`src/rtl/pdl_race_sampler.sv`:
```
// rtl/pdl_race_sampler.sv - PDL race launch/capture with TRIALS-way majority vote.
// Optional PDL_STABILITY_EN adds resp_stable (all trials agreed).
module pdl_race_sampler #(
  parameter int CTRL_W     = 125,
  parameter int SETTLE_CYC = 16,
  parameter int RELAX_CYC  = 16,
  parameter int TRIALS     = 15
) (
  input  logic              clk,
  input  logic              rst,
  input  logic              start,
  input  logic [CTRL_W-1:0] challenge,
  output logic              busy,
  output logic [CTRL_W-1:0] ctrl,
  output logic              launch,
  output logic              arb_clr,
  input  logic              arb_in,
  output logic              resp_valid,
  input  logic              resp_ready,
  output logic              resp_bit,
`ifdef PDL_STABILITY_EN
  output logic              resp_stable,
`endif
  output logic [7:0]        ones_count
);

  localparam int MAX_CYC = (SETTLE_CYC > RELAX_CYC) ? SETTLE_CYC : RELAX_CYC;
  localparam int CNT_W   = $clog2(MAX_CYC) + 1;

  typedef enum logic [2:0] {
    IDLE, LOAD, SETTLE, SAMPLE, RELAX, DONE
  } state_t;

  state_t           state;
  logic [CNT_W-1:0] cnt;
  logic [7:0]       ones;
  logic [7:0]       trial;
  logic             arb_s1, arb_s2;

  // arb_in is the arbiter latch output and is asynchronous to clk.
  always_ff @(posedge clk or posedge rst) begin
    if (rst) begin
      arb_s1 <= 1'b0;
      arb_s2 <= 1'b0;
    end else begin
      arb_s1 <= arb_in;
      arb_s2 <= arb_s1;
    end
  end

  // Outputs are set on the edge entering each state so launch/arb_clr are glitch-free.
  always_ff @(posedge clk or posedge rst) begin
    if (rst) begin
      state      <= IDLE;
      cnt        <= '0;
      ones       <= '0;
      trial      <= '0;
      busy       <= 1'b0;
      ctrl       <= '0;
      launch     <= 1'b0;
      arb_clr    <= 1'b0;
      resp_valid <= 1'b0;
      resp_bit   <= 1'b0;
      ones_count <= '0;
`ifdef PDL_STABILITY_EN
      resp_stable <= 1'b0;
`endif
    end else begin
      case (state)
        IDLE: begin
          if (start) begin
            ctrl    <= challenge;
            busy    <= 1'b1;
            ones    <= '0;
            trial   <= '0;
            arb_clr <= 1'b1;
            launch  <= 1'b0;
            state   <= LOAD;
          end
        end
        LOAD: begin
          arb_clr <= 1'b0;
          launch  <= 1'b1;
          cnt     <= '0;
          state   <= SETTLE;
        end
        SETTLE: begin
          if (cnt == CNT_W'(SETTLE_CYC - 1)) begin
            state <= SAMPLE;
          end else begin
            cnt <= cnt + 1'b1;
          end
        end
        SAMPLE: begin
          ones    <= ones + {7'd0, arb_s2};
          trial   <= trial + 8'd1;
          launch  <= 1'b0;
          arb_clr <= 1'b1;
          cnt     <= '0;
          state   <= RELAX;
        end
        RELAX: begin
          if (cnt == CNT_W'(RELAX_CYC - 1)) begin
            arb_clr <= 1'b0;
            cnt     <= '0;
            if (trial == 8'(TRIALS)) begin
              resp_valid <= 1'b1;
              resp_bit   <= (ones > 8'(TRIALS / 2));
              ones_count <= ones;
`ifdef PDL_STABILITY_EN
              resp_stable <= (ones == 8'd0) || (ones == 8'(TRIALS));
`endif
              state      <= DONE;
            end else begin
              launch <= 1'b1;
              state  <= SETTLE;
            end
          end else begin
            cnt <= cnt + 1'b1;
          end
        end
        DONE: begin
          if (resp_ready) begin
            resp_valid <= 1'b0;
            busy       <= 1'b0;
`ifdef PDL_STABILITY_EN
            resp_stable <= 1'b0;
`endif
            state      <= IDLE;
          end
        end
        default: state <= IDLE;
      endcase
    end
  end

endmodule

```
`config.mk`:
```
export PLATFORM = ihp-sg13g2
export DESIGN_NAME = pdl_race_sampler
export DESIGN_NICKNAME = d
export VERILOG_FILES = /design/src/rtl/pdl_race_sampler.sv
export SDC_FILE = /design/constraint.sdc
export NUM_CORES = 1
export LEC_CHECK = 0
export BUFFER_PORTS_ARGS = -buffer_cell sg13g2_buf_2
export CAP_MARGIN = 20
export CORE_UTILIZATION = 45
export CTS_CLUSTER_SIZE = 5
export DETAILED_ROUTE_END_ITERATION = 10
export MAX_ROUTING_LAYER = Metal4
export PLACE_DENSITY_LB_ADDON = 0.1
export SETUP_SLACK_MARGIN = 0.05
export SLEW_MARGIN = 20
export SYNTH_ARGS = -nofsm -noshare
export SYNTH_HDL_FRONTEND = slang
export SYNTH_SLANG_ARGS = --single-unit
```
`constraint.sdc`:
```
create_clock -name clk -period 3.1 [get_ports clk]
set_input_delay 0.155 -clock clk [delete_from_list [all_inputs] [get_ports clk]]
set_output_delay 0.155 -clock clk [all_outputs]
set_load 0.03 [all_outputs]
```
`ihp-sg13g2_excerpts/config.mk`:
```
# Some lines of ihp-sg13g2/config.mk
# A value set with ?= is a default, which the design's own settings replace.
export DONT_USE_CELLS += \
sg13g2_lgcp_1 \
sg13g2_sighold \
sg13g2_slgcp_1 \
sg13g2_dfrbp_2
export IO_PLACER_V ?= Metal2
export IO_PLACER_H ?= Metal3
export CORE_MARGIN ?= 17.5
export PLACE_DENSITY ?= 0.65
export MIN_ROUTING_LAYER    ?= Metal2
export MAX_ROUTING_LAYER    ?= Metal5
```
`ihp-sg13g2_excerpts/tech.lef`:
```
# Some lines of ihp-sg13g2/lef/sg13g2_tech.lef
LAYER Metal2
  TYPE ROUTING ;
  DIRECTION VERTICAL ;
  PITCH 0.48 ;
  WIDTH 0.20 ;
END Metal2
LAYER Metal3
  TYPE ROUTING ;
  DIRECTION HORIZONTAL ;
  PITCH 0.42 ;
  WIDTH 0.20 ;
END Metal3
LAYER Metal4
  TYPE ROUTING ;
  DIRECTION VERTICAL ;
  PITCH 0.48 ;
  WIDTH 0.20 ;
END Metal4
LAYER Metal5
  TYPE ROUTING ;
  DIRECTION HORIZONTAL ;
  PITCH 0.42 ;
  WIDTH 0.20 ;
END Metal5
# Some lines of ihp-sg13g2/lef/sg13g2_stdcell.lef
SITE CoreSite
  CLASS CORE ;
  SIZE 0.48 BY 3.78 ;
END CoreSite
```
`ihp-sg13g2_excerpts/setRC.tcl`:
```
# Some lines of ihp-sg13g2/setRC.tcl
# Resistance in kohm and capacitance in pF, per um of wire. Final timing uses extracted values instead.
set_layer_rc -layer Metal2 -resistance 2.53519E-03 -capacitance 1.69121E-04
set_layer_rc -layer Metal3 -resistance 1.54329E-03 -capacitance 1.82832E-04
set_layer_rc -layer Metal4 -resistance 6.31424E-04 -capacitance 1.66454E-04
set_layer_rc -layer Metal5 -resistance 6.84051E-04 -capacitance 8.57431E-05
set_wire_rc -signal -resistance 2.07259E-03 -capacitance 1.73072E-04
set_wire_rc -clock -resistance 2.48603E-03 -capacitance 1.44812E-04
```
`ihp-sg13g2_excerpts/cells.lib`:
```
/* An excerpt, not the whole library; the values are those that the flow read. Cells: for some kinds
   of gate, the type with the most total area after synthesis of run 1. It also covers part of the
   worst setup path after layout of run 1. Some of that path's arcs have their delay table, with
   only the index points near the path's slews and loads. Where several tables fit an arc's edges,
   the slowest sets its delay; tables that set no delay on this path are left out. The other tables
   are samples, cut to their first index points. Other cells, attributes and tables are omitted. */
/* ihp-sg13g2/lib/sg13g2_stdcell_typ_1p20V_25C.lib */
library (sg13g2_stdcell_typ_1p20V_25C) {
  delay_model : table_lookup;
  capacitive_load_unit (1,pf);
  leakage_power_unit : "1pW";
  time_unit : "1ns";
  voltage_unit : "1V";
  input_threshold_pct_fall : 50;
  input_threshold_pct_rise : 50;
  nom_temperature : 25;
  nom_voltage : 1.2;
  output_threshold_pct_fall : 50;
  output_threshold_pct_rise : 50;
  slew_lower_threshold_pct_fall : 20;
  slew_lower_threshold_pct_rise : 20;
  slew_upper_threshold_pct_fall : 80;
  slew_upper_threshold_pct_rise : 80;
  operating_conditions (sg13g2_stdcell_typ_1p20V_25C) {
    process : 1;
    temperature : 25;
    voltage : 1.2;
  }
  lu_table_template (TIMING_DELAY_7x7ds1) {
    variable_1 : input_net_transition;
    variable_2 : total_output_net_capacitance;
  }
  power_lut_template (passive_POWER_7x1ds1) {
    variable_1 : input_transition_time;
  }
  cell (sg13g2_and2_1) {
    area : 9.072;
    pin (X) {
      direction : "output";
      function : "(A*B)";
      max_capacitance : 0.3;
      timing () {
        related_pin : "A";
        timing_sense : positive_unate;
        timing_type : combinational;
        cell_rise (TIMING_DELAY_7x7ds1) {
          index_1 ("0.0966, 0.174");
          index_2 ("0.0234, 0.039");
          values ( \
            "0.168245, 0.211872", \
            "0.190195, 0.234048" \
          );
        }
      }
    }
    pin (A) {
      direction : "input";
      capacitance : 0.00254256;
    }
    pin (B) {
      direction : "input";
      capacitance : 0.00253612;
    }
  }
  cell (sg13g2_buf_2) {
    area : 9.072;
    pin (X) {
      direction : "output";
      function : "A";
      max_capacitance : 0.6;
      timing () {
        related_pin : "A";
        timing_sense : positive_unate;
        timing_type : combinational;
        cell_rise (TIMING_DELAY_7x7ds1) {
          index_1 ("0.0966, 0.174, 0.3294");
          index_2 ("0.001, 0.0468");
          values ( \
            "0.0935084, 0.164723", \
            "0.117733, 0.190429", \
            "0.152792, 0.229717" \
          );
        }
      }
    }
    pin (A) {
      direction : "input";
      capacitance : 0.00261926;
    }
  }
  cell (sg13g2_buf_8) {
    area : 23.5872;
    cell_leakage_power : 692.69;
    pin (X) {
      direction : "output";
      function : "A";
      max_capacitance : 2.4;
    }
    pin (A) {
      direction : "input";
      capacitance : 0.00856578;
    }
  }
  cell (sg13g2_dfrbpq_1) {
    area : 48.9888;
    cell_leakage_power : 510.516;
    pin (Q) {
      direction : "output";
      function : "IQ";
      max_capacitance : 0.3;
      timing () {
        related_pin : "CLK";
        timing_sense : non_unate;
        timing_type : rising_edge;
        cell_fall (TIMING_DELAY_7x7ds1) {
          index_1 ("0.0186, 0.0966, 0.174");
          index_2 ("0.0234, 0.039");
          values ( \
            "0.209118, 0.243731", \
            "0.246853, 0.281603", \
            "0.272107, 0.306819" \
          );
        }
      }
    }
    pin (CLK) {
      direction : "input";
      capacitance : 0.00276968;
      internal_power () {
        rise_power (passive_POWER_7x1ds1) {
          index_1 ("0.0186, 0.0966, 0.174");
          values ( \
            "0.0110468, 0.0106605, 0.0106869" \
          );
        }
      }
    }
    pin (D) {
      direction : "input";
      capacitance : 0.00141962;
    }
    pin (RESET_B) {
      direction : "input";
      capacitance : 0.00508666;
    }
    ff (IQ,IQN) {
      clear : "RESET_B'";
      clocked_on : "CLK";
      next_state : "D";
    }
  }
  cell (sg13g2_mux2_1) {
    area : 18.144;
    cell_leakage_power : 246.339;
    pin (X) {
      direction : "output";
      function : "(!S*A0)+(S*A1)";
      max_capacitance : 0.3;
      timing () {
        related_pin : "S";
        timing_sense : negative_unate;
        timing_type : combinational;
        when : "(A0 * !A1)";
        cell_fall (TIMING_DELAY_7x7ds1) {
          index_1 ("0.0966, 0.174, 0.3294");
          index_2 ("0.001, 0.0234");
          values ( \
            "0.171992, 0.237997", \
            "0.193266, 0.259153", \
            "0.223782, 0.289763" \
          );
        }
      }
    }
    pin (A0) {
      direction : "input";
      capacitance : 0.00278055;
    }
    pin (A1) {
      direction : "input";
      capacitance : 0.00288461;
    }
    pin (S) {
      direction : "input";
      capacitance : 0.00505031;
    }
  }
  cell (sg13g2_nor2_2) {
    area : 10.8864;
    pin (Y) {
      direction : "output";
      function : "!(A+B)";
      max_capacitance : 0.3;
      timing () {
        related_pin : "B";
        timing_sense : negative_unate;
        timing_type : combinational;
        cell_rise (TIMING_DELAY_7x7ds1) {
          index_1 ("0.0186, 0.0966");
          index_2 ("0.001, 0.0234, 0.039");
          values ( \
            "0.0310609, 0.0993172, 0.144975", \
            "0.0515849, 0.133242, 0.179925" \
          );
        }
      }
    }
    pin (A) {
      direction : "input";
      capacitance : 0.00580332;
    }
    pin (B) {
      direction : "input";
      capacitance : 0.00560432;
    }
  }
}
```
# ---- Use of the excerpt's cells after synthesis of run 1
# cell count area_um2
set synth_cells_by_type {}
lappend synth_cells_by_type {dfrbpq_1 164 8034.2}
lappend synth_cells_by_type {mux2_1 136 2467.6}
lappend synth_cells_by_type {buf_8 12 283.0}
lappend synth_cells_by_type {and2_1 4 36.3}
lappend synth_cells_by_type {buf_2 3 27.2}
lappend synth_cells_by_type {nor2_2 1 10.9}
lappend synth_cells_by_type {{other types (33)} 146 1536.6}
lappend synth_cells_by_type {total 466 12395.8}

# ---- Worst setup path after layout of run 1, arc by arc
# Extracted parasitics: loads include the wires, and delays are computed at the effective capacitance, not at the whole load.
dict set report layout_path_start {
  path_kind {flip-flop to flip-flop}
  launch_clock_arrival_ns 0.3676
}
# cell arc edges wire_delay_in_ns input_transition_ns fanout load_pF cell_delay_ns
set layout_arcs {}
lappend layout_arcs {dfrbpq_1 CLK->Q rise->fall 0.0000 0.0281 5 0.0269 0.2212}
lappend layout_arcs {nor2_2 B->Y fall->rise 0.0004 0.0881 5 0.0226 0.1264}
lappend layout_arcs {and2_1 A->X rise->rise 0.0003 0.1152 6 0.0357 0.2074}
lappend layout_arcs {buf_1 A->X rise->rise 0.0006 0.1521 6 0.0328 0.1906}
lappend layout_arcs {buf_2 A->X rise->rise 0.0007 0.1397 8 0.0440 0.1741}
lappend layout_arcs {buf_1 A->X rise->rise 0.0007 0.0996 8 0.0530 0.2322}
lappend layout_arcs {buf_1 A->X rise->rise 0.0007 0.2204 8 0.0561 0.2712}
lappend layout_arcs {mux2_1 S->X rise->fall 0.0006 0.2331 1 0.0060 0.2197}
dict set report layout_capture {
  t_arrival_ns 2.0146
  t_required_ns 3.3452
  slack_ns 1.3306
}

==> metrics.md, run 1 <==
| Metric | Value |
|---|---|
| Status | `finished, violations left` |
| Failing checks | `max-fanout violations` |
| Setup Buffers After CTS | `0` |
| Yosys synthesis warning count | `1` |
| CTS Hold Bufs | `127` |
| Final slew viol count | `0` |
| Period utilization | `57.1%` |
| Post-Synthesis Cells | `466` |
| Initial antenna violation count | `0` |
| I/O pin total | `268` |
| Gpl congestion | `0.714` |
| Worst hold path depth | `5` |
| Layout Nets | `1067` |
| CP startpoint kind | `flop` |
| #FFs+latches synth | `164` |
| Post-synth top area share | `64.8%` |
| # Taps | `0` |
| Clock Tree Buf Depth | `3` |
| Resized cells post-CTS | `0` |
| Reg-to-reg startpoint | `state[1]` |
| Residual DRC count | `0` |
| Share of power burned in registers | `53.9%` |
| Core Region | `26900 µm²` |
| Top post-synthesis cells by area | `dfrbpq_1 (65%), mux2_1 (20%), buf_8 (2.3%)` |
| Global-route wire length before repair | `45500 µm` |
| Pins over their fanout limit | `1` |
| Top FF cell, synth | `dfrbpq_1` |
| Via density per instance | `5.67` |
| Worst Clk Skew | `0.00694 ns` |
| Leading area contributor after synthesis | `dfrbpq_1` |
| CP max FO | `8` |
| Worst slew pin tran | `0.345 ns` |
| RSZ-0062 raised after global routing | `no` |
| Largest net degree at the start of global routing | `17` |
| Total grt overflow | `0` |
| Hold EP | `arb_clr` |
| Lkg Pwr | `0.739 µW` |
| Fin crit period | `1.77 ns` |
| Fill count | `1091` |
| Comb pwr share | `3.8%` |
| Sequential fraction of the synthesis area | `64.8%` |
| Die Area | `40400 µm²` |
| Int Power | `4510 µW` |
| Layout area overhead | `47.2%` |
| WP data required | `3.35 ns` |
| Remaining antenna violation count after routing | `0` |
| First-pass DRT Iterations | `5` |
| Antenna diodes | `0` |
| Yosys cell types | `39` |
| Die width | `201 µm` |
| Mapped cell area | `12400 µm²` |
| Switching share of power | `14.5%` |
| Final non-filler cell total | `939` |
| # port buffers | `267` |
| Highest Clock Rate | `565 MHz` |
| Mapped Avg Cell Area | `26.6 µm²` |
| Initial Util | `46.1%` |
| 1st-iter DRT viols | `265` |
| Cell Pwr Density | `289 nW/µm²` |
| R2R depth | `7` |
| Number of global-route vias before repair | `5995` |
| Placed insts | `759` |
| Maximum vdd drop | `0.00404 V` |
| Synthesized net count | `596` |
| Root buf cell | `buf_8` |
| Vias | `5327` |
| Clock Latency Late Sink | `0.37 ns` |
| All-Layer GR Usage | `13.8%` |
| Final setup violation count | `0` |
| Hold path start | `start` |
| Htree depth | `5` |
| Clk slew on worst S/H paths | `0.03 ns` |
| Worst reg-to-reg setup slack | `1.33 ns` |
| Ratio of cells with drive above 1 in the final layout | `35.1%` |
| Final core utilization | `67.8%` |
| Slew margin rel. | `86.3%` |
| HPWL after DPL | `20900 µm` |
| CTS tree | `built` |
| Max cap viols | `0` |
| Chip height | `201 µm` |
| Crit end category | `flop` |
| WS Path Type | `reg2reg` |
| Setup TNS | `0 ns` |
| HP Class | `in2reg` |
| Arr. time, crit path | `2.01 ns` |
| Final WL | `30700 µm` |
| Switching power | `767 µW` |
| Final hold vios | `0` |
| Row count | `43` |
| CTS Buf Count | `49` |
| Clock share of power | `42.3%` |
| Worst R2R End | `ctrl[9]` |
| Clock sinks | `164` |
| Routed WL per cell | `32.7 µm` |
-- area by class of cell --
type	instances	area, µm²	share of cell area (%)
timing repair buffer	447	4880	26.8
inverter	11	61.7	0.338
clock inverter	4	21.8	0.119
clock buffer	49	1500	8.24
sequential	164	8030	44.0
multi-input combinational	264	3750	20.5
-- power groups by stage --
stage	sequential [µW]	clock, µW	combinational [µW]
after floorplan	2870	0	25.0
after detailed placement	2870	0	95.6
final	2840	2230	200
after global placement	2870	0	96.2
after global routing	2840	2350	211
after CTS	2840	2250	196
-- cells in the final DEF, fill, tap and decap left out, drive strengths merged --
cell type,netlist,final
buf,27,369
dfrbpq,164,164
mux2,137,137
dlygate4sd3,0,127
o21ai,19,19
nand2,18,18
inv,11,15
nor2,14,14
nand3,11,11
nand2b,7,7
nor2b,7,7
a21oi,6,6
nand4,5,5
or2,5,5
and2,4,4
a22oi,4,4
xnor2,4,4
a221oi,4,4
and3,4,4
nor3,3,3
nor4,3,3
nand3b,2,2
a21o,2,2
and4,2,2
or3,1,1
xor2,1,1
or4,1,1
-- Yosys cell counts, types with 4 or more instances --
library cell  count
dfrbpq_1        164
mux2_1          136
o21ai_1          19
nand2_1          17
nor2_1           13
buf_8            12
inv_1            11
nand3_1          11
a21oi_1           6
buf_4             6
nand2b_1          6
nand4_1           5
a221oi_1          4
a22oi_1           4
and2_1            4
nor2b_1           4
xnor2_1           4
-- worst max-delay path, stage by stage (launching register included) --
cell,delay [ns]
dfrbpq_1,0.22
nor2_2,0.13
and2_1,0.21
buf_1,0.19
buf_2,0.17
buf_1,0.23
buf_1,0.27
mux2_1,0.22
-- worst max-delay path by stage --
stage,cells after the start,start,slack (ns),end
5_1_grt,7,state[1],1.17,ctrl[124]
3_3_place_gp,8,start,1.39,ctrl[7]
6_report,7,state[1],1.33,ctrl[9]
4_1_cts,7,state[1],1.34,ctrl[124]
2_1_floorplan,1,rst,1.32,arb_clr
3_5_place_dp,8,start,1.31,ctrl[124]
-- sequential cells by signal, summed over array words and instances (netlist names) --
name and cells:
arb_s2 1, ones_count 8, resp_valid 1, state 3
launch 1, cnt 5, busy 1, resp_bit 1
trial 8, arb_clr 1, ones 8, arb_s1 1
ctrl 125
-- kinds of logic (layout without fill, tap and decap cells) --
family / count (synthesis) / count (layout) / share of synthesized area [%]
multiplexers: 137 / 137 / 20.1
AND/OR/NAND/NOR: 87 / 87 / 6.72
buffers and inverters: 38 / 511 / 4.96
XOR/XNOR: 5 / 5 / 0.585
AO/OA/AOI/OAI: 35 / 35 / 2.85
flip-flops: 164 / 164 / 64.8
-- metal layers --
layer | routed length [µm] | up-vias | GRT usage, %
Metal4 | 265 | 0 | 0
Metal5 | 0 | - | -
Metal1 | - | 2724 | -
Metal3 | 13900 | 48 | 16.1
Metal2 | 16500 | 2555 | 24.7
-- through the flow --
step	area [µm²]	hold WS, ns	setup WS, ns	power (µW)
after global placement	14700	0.196	1.39	2960
final	18300	0.156	1.33	5270
after global routing	18300	0.154	1.17	5400
after detailed placement	14700	0.197	1.31	2960
after CTS	18300	0.141	1.34	5290
after floorplan	12400	0.184	1.32	2900
(Power assumes the default switching activity.)
==> inputs of run 2 (changes only) <==
==> constraint.sdc (replaced) <==
create_clock -name clk -period 1.5 [get_ports clk]
set_input_delay 0.075 -clock clk [delete_from_list [all_inputs] [get_ports clk]]
set_output_delay 0.075 -clock clk [all_outputs]
set_load 0.03 [all_outputs]
==> run 2 against run 1 <==
Against the previous run:
- via count increased by 2.2%
- first-iteration DRC count rose by 6.8%
- count of clock-buffer cells in the layout is the same
- combinational power grew 110%
- final cell count up 1.2%
- critical path depth decreased by 1
- the run still ends with max-fanout violations unresolved
- largest power group unchanged
- non-clock buffer count up 11
- worst setup slack worse by 1.1 ns
- sequential share of layout area decreased by 0.34 points
- flip-flop and latch count is the same
==> metrics.md, run 2 (same netlist as run 1, synthesis figures left out) <==
| Metric | Value |
|---|---|
| RSZ-0062 raised after global routing | `no` |
| Slew margin rel. | `84.5%` |
| Final Worst Setup Slack | `0.187 ns` |
| Commonest non-fill, non-tap cell in the layout | `buf_2` |
| Resized cells post-CTS | `0` |
| # Taps | `0` |
| Root buf cell | `buf_8` |
| Cell Pwr Density | `591 nW/µm²` |
| Share of power burned in registers | `54.0%` |
| Layout Nets | `1078` |
| Max FFs per register | `125` |
| Clock Latency Late Sink | `0.37 ns` |
| Switching share of power | `14.3%` |
| Int Power | `9310 µW` |
| Chip height | `201 µm` |
| Global-route wire length before repair | `44900 µm` |
| Residual DRC count | `0` |
| Antenna diodes | `0` |
| CP max FO | `8` |
| CTS Buf Count | `49` |
| R2R depth | `6` |
| Clock share of power | `42.1%` |
| Routed WL per cell | `32.4 µm` |
| Core Region | `26900 µm²` |
| Die width | `201 µm` |
| WS Path Type | `reg2reg` |
| Die Area | `40400 µm²` |
| 1st-iter DRT viols | `283` |
| Clock sinks | `164` |
| Via density per instance | `5.73` |
| Status | `finished, violations left` |
| Vias | `5442` |
| Setup TNS | `0 ns` |
| First-pass DRT Iterations | `6` |
| Setup Buffers After CTS | `0` |
| Multi-input gate area | `3750 µm²` |
| HPWL after DPL | `21500 µm` |
| Clk slew on worst S/H paths | `0.03 ns` |
| HP Class | `in2async` |
| Number of global-route vias before repair | `5906` |
| Htree depth | `5` |
| Clock Tree Buf Depth | `3` |
| CTS tree | `built` |
| Gpl congestion | `0.728` |
| Lkg Pwr | `0.731 µW` |
| # port buffers | `267` |
| Switching power | `1560 µW` |
| Fill count | `1086` |
| Worst R2R End | `ctrl[115]` |
| Biggest register | `ctrl` |
| Failing checks | `max-fanout violations` |
| Initial antenna violation count | `0` |
| Arr. time, crit path | `1.56 ns` |
| Final core utilization | `68.3%` |
| Worst reg-to-reg setup slack | `0.19 ns` |
| Fin crit period | `1.31 ns` |
| Layout area overhead | `48.4%` |
| Critical path launch point | `state[0]` |
| Max cap viols | `0` |
| Final hold vios | `0` |
| All-Layer GR Usage | `13.7%` |
| Final setup violation count | `0` |
| Row count | `43` |
| Most frequent cells in the layout | `buf_2 (279), dfrbpq_1 (164), mux2_1 (136)` |
| I/O pin total | `268` |
| Reg-to-reg startpoint | `state[0]` |
| Initial Util | `46.1%` |
| WP data required | `1.75 ns` |
| Total grt overflow | `0` |
| Pins over their fanout limit | `1` |
| Largest net degree at the start of global routing | `17` |
| Worst slew pin tran | `0.388 ns` |
| Worst Clk Skew | `0.00624 ns` |
| Crit end category | `flop` |
| CTS Hold Bufs | `127` |
| FF+latch area | `8030 µm²` |
| Final WL | `30800 µm` |
| Pre-CTS WS | `0.195 ns` |
| Period utilization | `87.5%` |
| Comb pwr share | `3.8%` |
| Final slew viol count | `0` |
| Remaining antenna violation count after routing | `0` |
| Highest Clock Rate | `762 MHz` |
| Maximum vdd drop | `0.00463 V` |
| CP startpoint kind | `flop` |
| Ratio of cells with drive above 1 in the final layout | `36.2%` |
run 2: cell count changes in the layout (fill, tap and decap cells not counted):
cell   change
buf_2     +11
buf_1      -3
buf_8      +2
buf_4      +1
inv_2      -1
inv_4      +1
run 2: through the flow:
stage / instances / power [µW] / hold slack (ns) / cell area, µm²
5_1_grt: 950 / 11100 / 0.0714 / 18400
3_3_place_gp: 770 / 6120 / 0.168 / 14800
6_report: 950 / 10900 / 0.0851 / 18400
3_5_place_dp: 770 / 6120 / 0.170 / 14800
2_1_floorplan: 466 / 5970 / 0.107 / 12400
4_1_cts: 950 / 10900 / 0.0709 / 18400
run 2: worst max path at each step:
stage          slack, ns        end  cells after the start
2_1_floorplan       0.47    ones[3]                      5
3_3_place_gp        0.25   ctrl[19]                      6
3_5_place_dp        0.20   ctrl[18]                      6
4_1_cts             0.20   ctrl[14]                      6
5_1_grt             0.12   ctrl[14]                      6
6_report            0.19  ctrl[115]                      6
run 2: cell type report:
class / instances / area share, %
inverter: 11 / 0.355
clock buffer: 49 / 8.18
sequential: 164 / 43.7
multi-input combinational: 264 / 20.4
timing repair buffer: 458 / 27.3
clock inverter: 4 / 0.118
run 2: per-layer routing:
metal / track usage (%) / wire length [µm] / vias to the layer above
Metal1: - / - / 2735
Metal2: 25.1 / 16700 / 2604
Metal3: 15.5 / 13600 / 103
Metal4: 0 / 489 / 0
Metal5: - / 0 / -
run 2: power groups by stage:
stage / combinational [µW] / clock (µW) / sequential (µW)
after detailed placement: 200 / 0 / 5920
after global routing: 439 / 4810 / 5870
after global placement: 199 / 0 / 5920
after CTS: 409 / 4620 / 5870
final: 415 / 4580 / 5870
after floorplan: 51.8 / 0 / 5920
run 2: worst max-delay path, cell delays in order (launching register included):
cell	delay, ns
dfrbpq_1	0.23
nor2_2	0.13
and2_1	0.18
buf_8	0.11
buf_2	0.10
buf_1	0.22
mux2_1	0.22
==> inputs of run 3 (changes only) <==
--- a/config.mk
+++ b/config.mk
@@ -11,7 +11,7 @@
 export CTS_CLUSTER_SIZE = 5
 export DETAILED_ROUTE_END_ITERATION = 10
 export MAX_ROUTING_LAYER = Metal4
-export PLACE_DENSITY_LB_ADDON = 0.1
+export PLACE_DENSITY_LB_ADDON = 0.15
 export SETUP_SLACK_MARGIN = 0.05
 export SLEW_MARGIN = 20
 export SYNTH_ARGS = -nofsm -noshare
==> run 3 against run 2 <==
Against the previous run:
- the flow still finishes with violations (max-fanout violations)
- critical path depth stayed put
- power hardly changed
- core utilization stayed put
- worst setup slack worse by 0.014 ns
- largest cell class unchanged
==> metrics.md, run 3 (same netlist as run 1, synthesis figures left out) <==
| Metric | Value |
|---|---|
| Status | `finished, violations left` |
| Failing checks | `max-fanout violations` |
| Lkg Pwr | `0.725 µW` |
| 1st-iter DRT viols | `296` |
| HPWL after DPL | `21600 µm` |
| Max cap viols | `0` |
| Initial antenna violation count | `0` |
| Htree depth | `5` |
| CP startpoint kind | `flop` |
| Ratio of cells with drive above 1 in the final layout | `35.8%` |
| HP Class | `in2async` |
| # Taps | `0` |
| CTS Hold Bufs | `127` |
| Clk slew on worst S/H paths | `0.03 ns` |
| CTS tree | `built` |
| Worst Clk Skew | `0.00492 ns` |
| Routed WL per cell | `32.8 µm` |
| Arr. time, crit path | `1.57 ns` |
| Most frequent cells in the layout | `buf_2 (275), dfrbpq_1 (164), mux2_1 (136)` |
| CP max FO | `8` |
| CTS Buf Count | `49` |
| WP data required | `1.75 ns` |
| Antenna diodes | `0` |
| Biggest register | `ctrl` |
| Worst path cell trace | `nor2_2 > and2_1 > buf_8 > buf_1 > buf_2 > mux2_1` |
| Layout Nets | `1079` |
| Fill count | `1103` |
| Total grt overflow | `0` |
| Die Area | `40400 µm²` |
| Slowest stage cell on the critical path | `dfrbpq_1` |
| Initial Util | `46.1%` |
| Remaining antenna violation count after routing | `0` |
| Final slew viol count | `0` |
| Layout area overhead | `48.4%` |
| Residual DRC count | `0` |
| Global-route wire length before repair | `45700 µm` |
| Core Region | `26900 µm²` |
| FF+latch area | `8030 µm²` |
| Multi-input gate area | `3750 µm²` |
| All-Layer GR Usage | `14.0%` |
| Resized cells post-CTS | `0` |
| Worst reg-to-reg setup slack | `0.17 ns` |
| Via density per instance | `5.74` |
| First-pass DRT Iterations | `4` |
| Clock Tree Buf Depth | `3` |
| Largest net degree at the start of global routing | `17` |
| Pins over their fanout limit | `1` |
| Largest stage delay, worst path | `0.22 ns` |
| Final WL | `31200 µm` |
| Cell Pwr Density | `591 nW/µm²` |
| I/O pin total | `268` |
| Fin crit period | `1.33 ns` |
| Number of global-route vias before repair | `5948` |
| Worst slew pin tran | `0.361 ns` |
| Commonest non-fill, non-tap cell in the layout | `buf_2` |
| Root buf cell | `buf_8` |
| Placed inst area | `14800 µm²` |
| Clock Latency Late Sink | `0.37 ns` |
| Worst path buffer plus inverter count | `3` |
| Clock sinks | `164` |
| RSZ-0062 raised after global routing | `no` |
| Chip height | `201 µm` |
| Die width | `201 µm` |
| Vias | `5462` |
| Post-route cell area | `18400 µm²` |
| Period utilization | `88.4%` |
| WS Path Type | `reg2reg` |
| Highest Clock Rate | `754 MHz` |
| Maximum vdd drop | `0.00903 V` |
| Gpl congestion | `0.717` |
| Final hold vios | `0` |
| Family with the most delay on the worst path | `buffers and inverters` |
| Max FFs per register | `125` |
| Setup Buffers After CTS | `0` |
| Crit end category | `flop` |
| # port buffers | `267` |
| Setup TNS | `0 ns` |
| Row count | `43` |
| Final setup violation count | `0` |
| Slew margin rel. | `85.6%` |
run 3: worst paths after layout:
path,start,cells past startpoint,endpoint
min reg2reg,arb_s1,0,arb_s2
max in group asynchronous,rst,4,ctrl[104]
max,state[1],6,ctrl[112]
max reg2reg,state[1],6,ctrl[112]
min,rst,3,trial[7]
min in group clk,start,5,arb_clr
run 3: worst min-delay path, cell delays in order:
cell and delay (ns):
buf_2 0.07, inv_4 0.05, buf_1 0.10
run 3: area by class of cell:
| cell class | count | area share (%) |
|---|---|---|
| multi-input cells | 264 | 20.4 |
| repair buffers | 459 | 27.3 |
| clock buffers | 49 | 8.18 |
| flip-flops and latches | 164 | 43.7 |
| clock inverters | 4 | 0.118 |
| inverters | 11 | 0.355 |
run 3: per-layer routing:
layer / GRT usage, % / routed length, µm / share of wire (%) / vias to the layer above
Metal5: - / 0 / 0 / -
Metal4: 0.243 / 584 / 1.9 / 0
Metal3: 15.4 / 13700 / 44 / 81
Metal2: 25.9 / 17000 / 54 / 2642
Metal1: - / - / - / 2739
run 3: metrics by stage:
step	worst slack (ns)	util, %	hold slack (ns)	cells	power (µW)
floorplan	0.471	-	0.107	466	5970
finish	0.173	68.3	0.0356	951	10900
global route	0.104	68.3	0.0399	951	11100
detailed placement	0.205	55.0	0.166	771	6120
CTS	0.208	68.3	0.0333	951	10900
global placement	0.266	55.0	0.167	771	6120
run 3: where the power goes:
part	switching (µW)	internal, µW	total [µW]
clock network	1410	3170	4580
logic	138	279	417
registers	6.12	5870	5870
total	1550	9310	10900
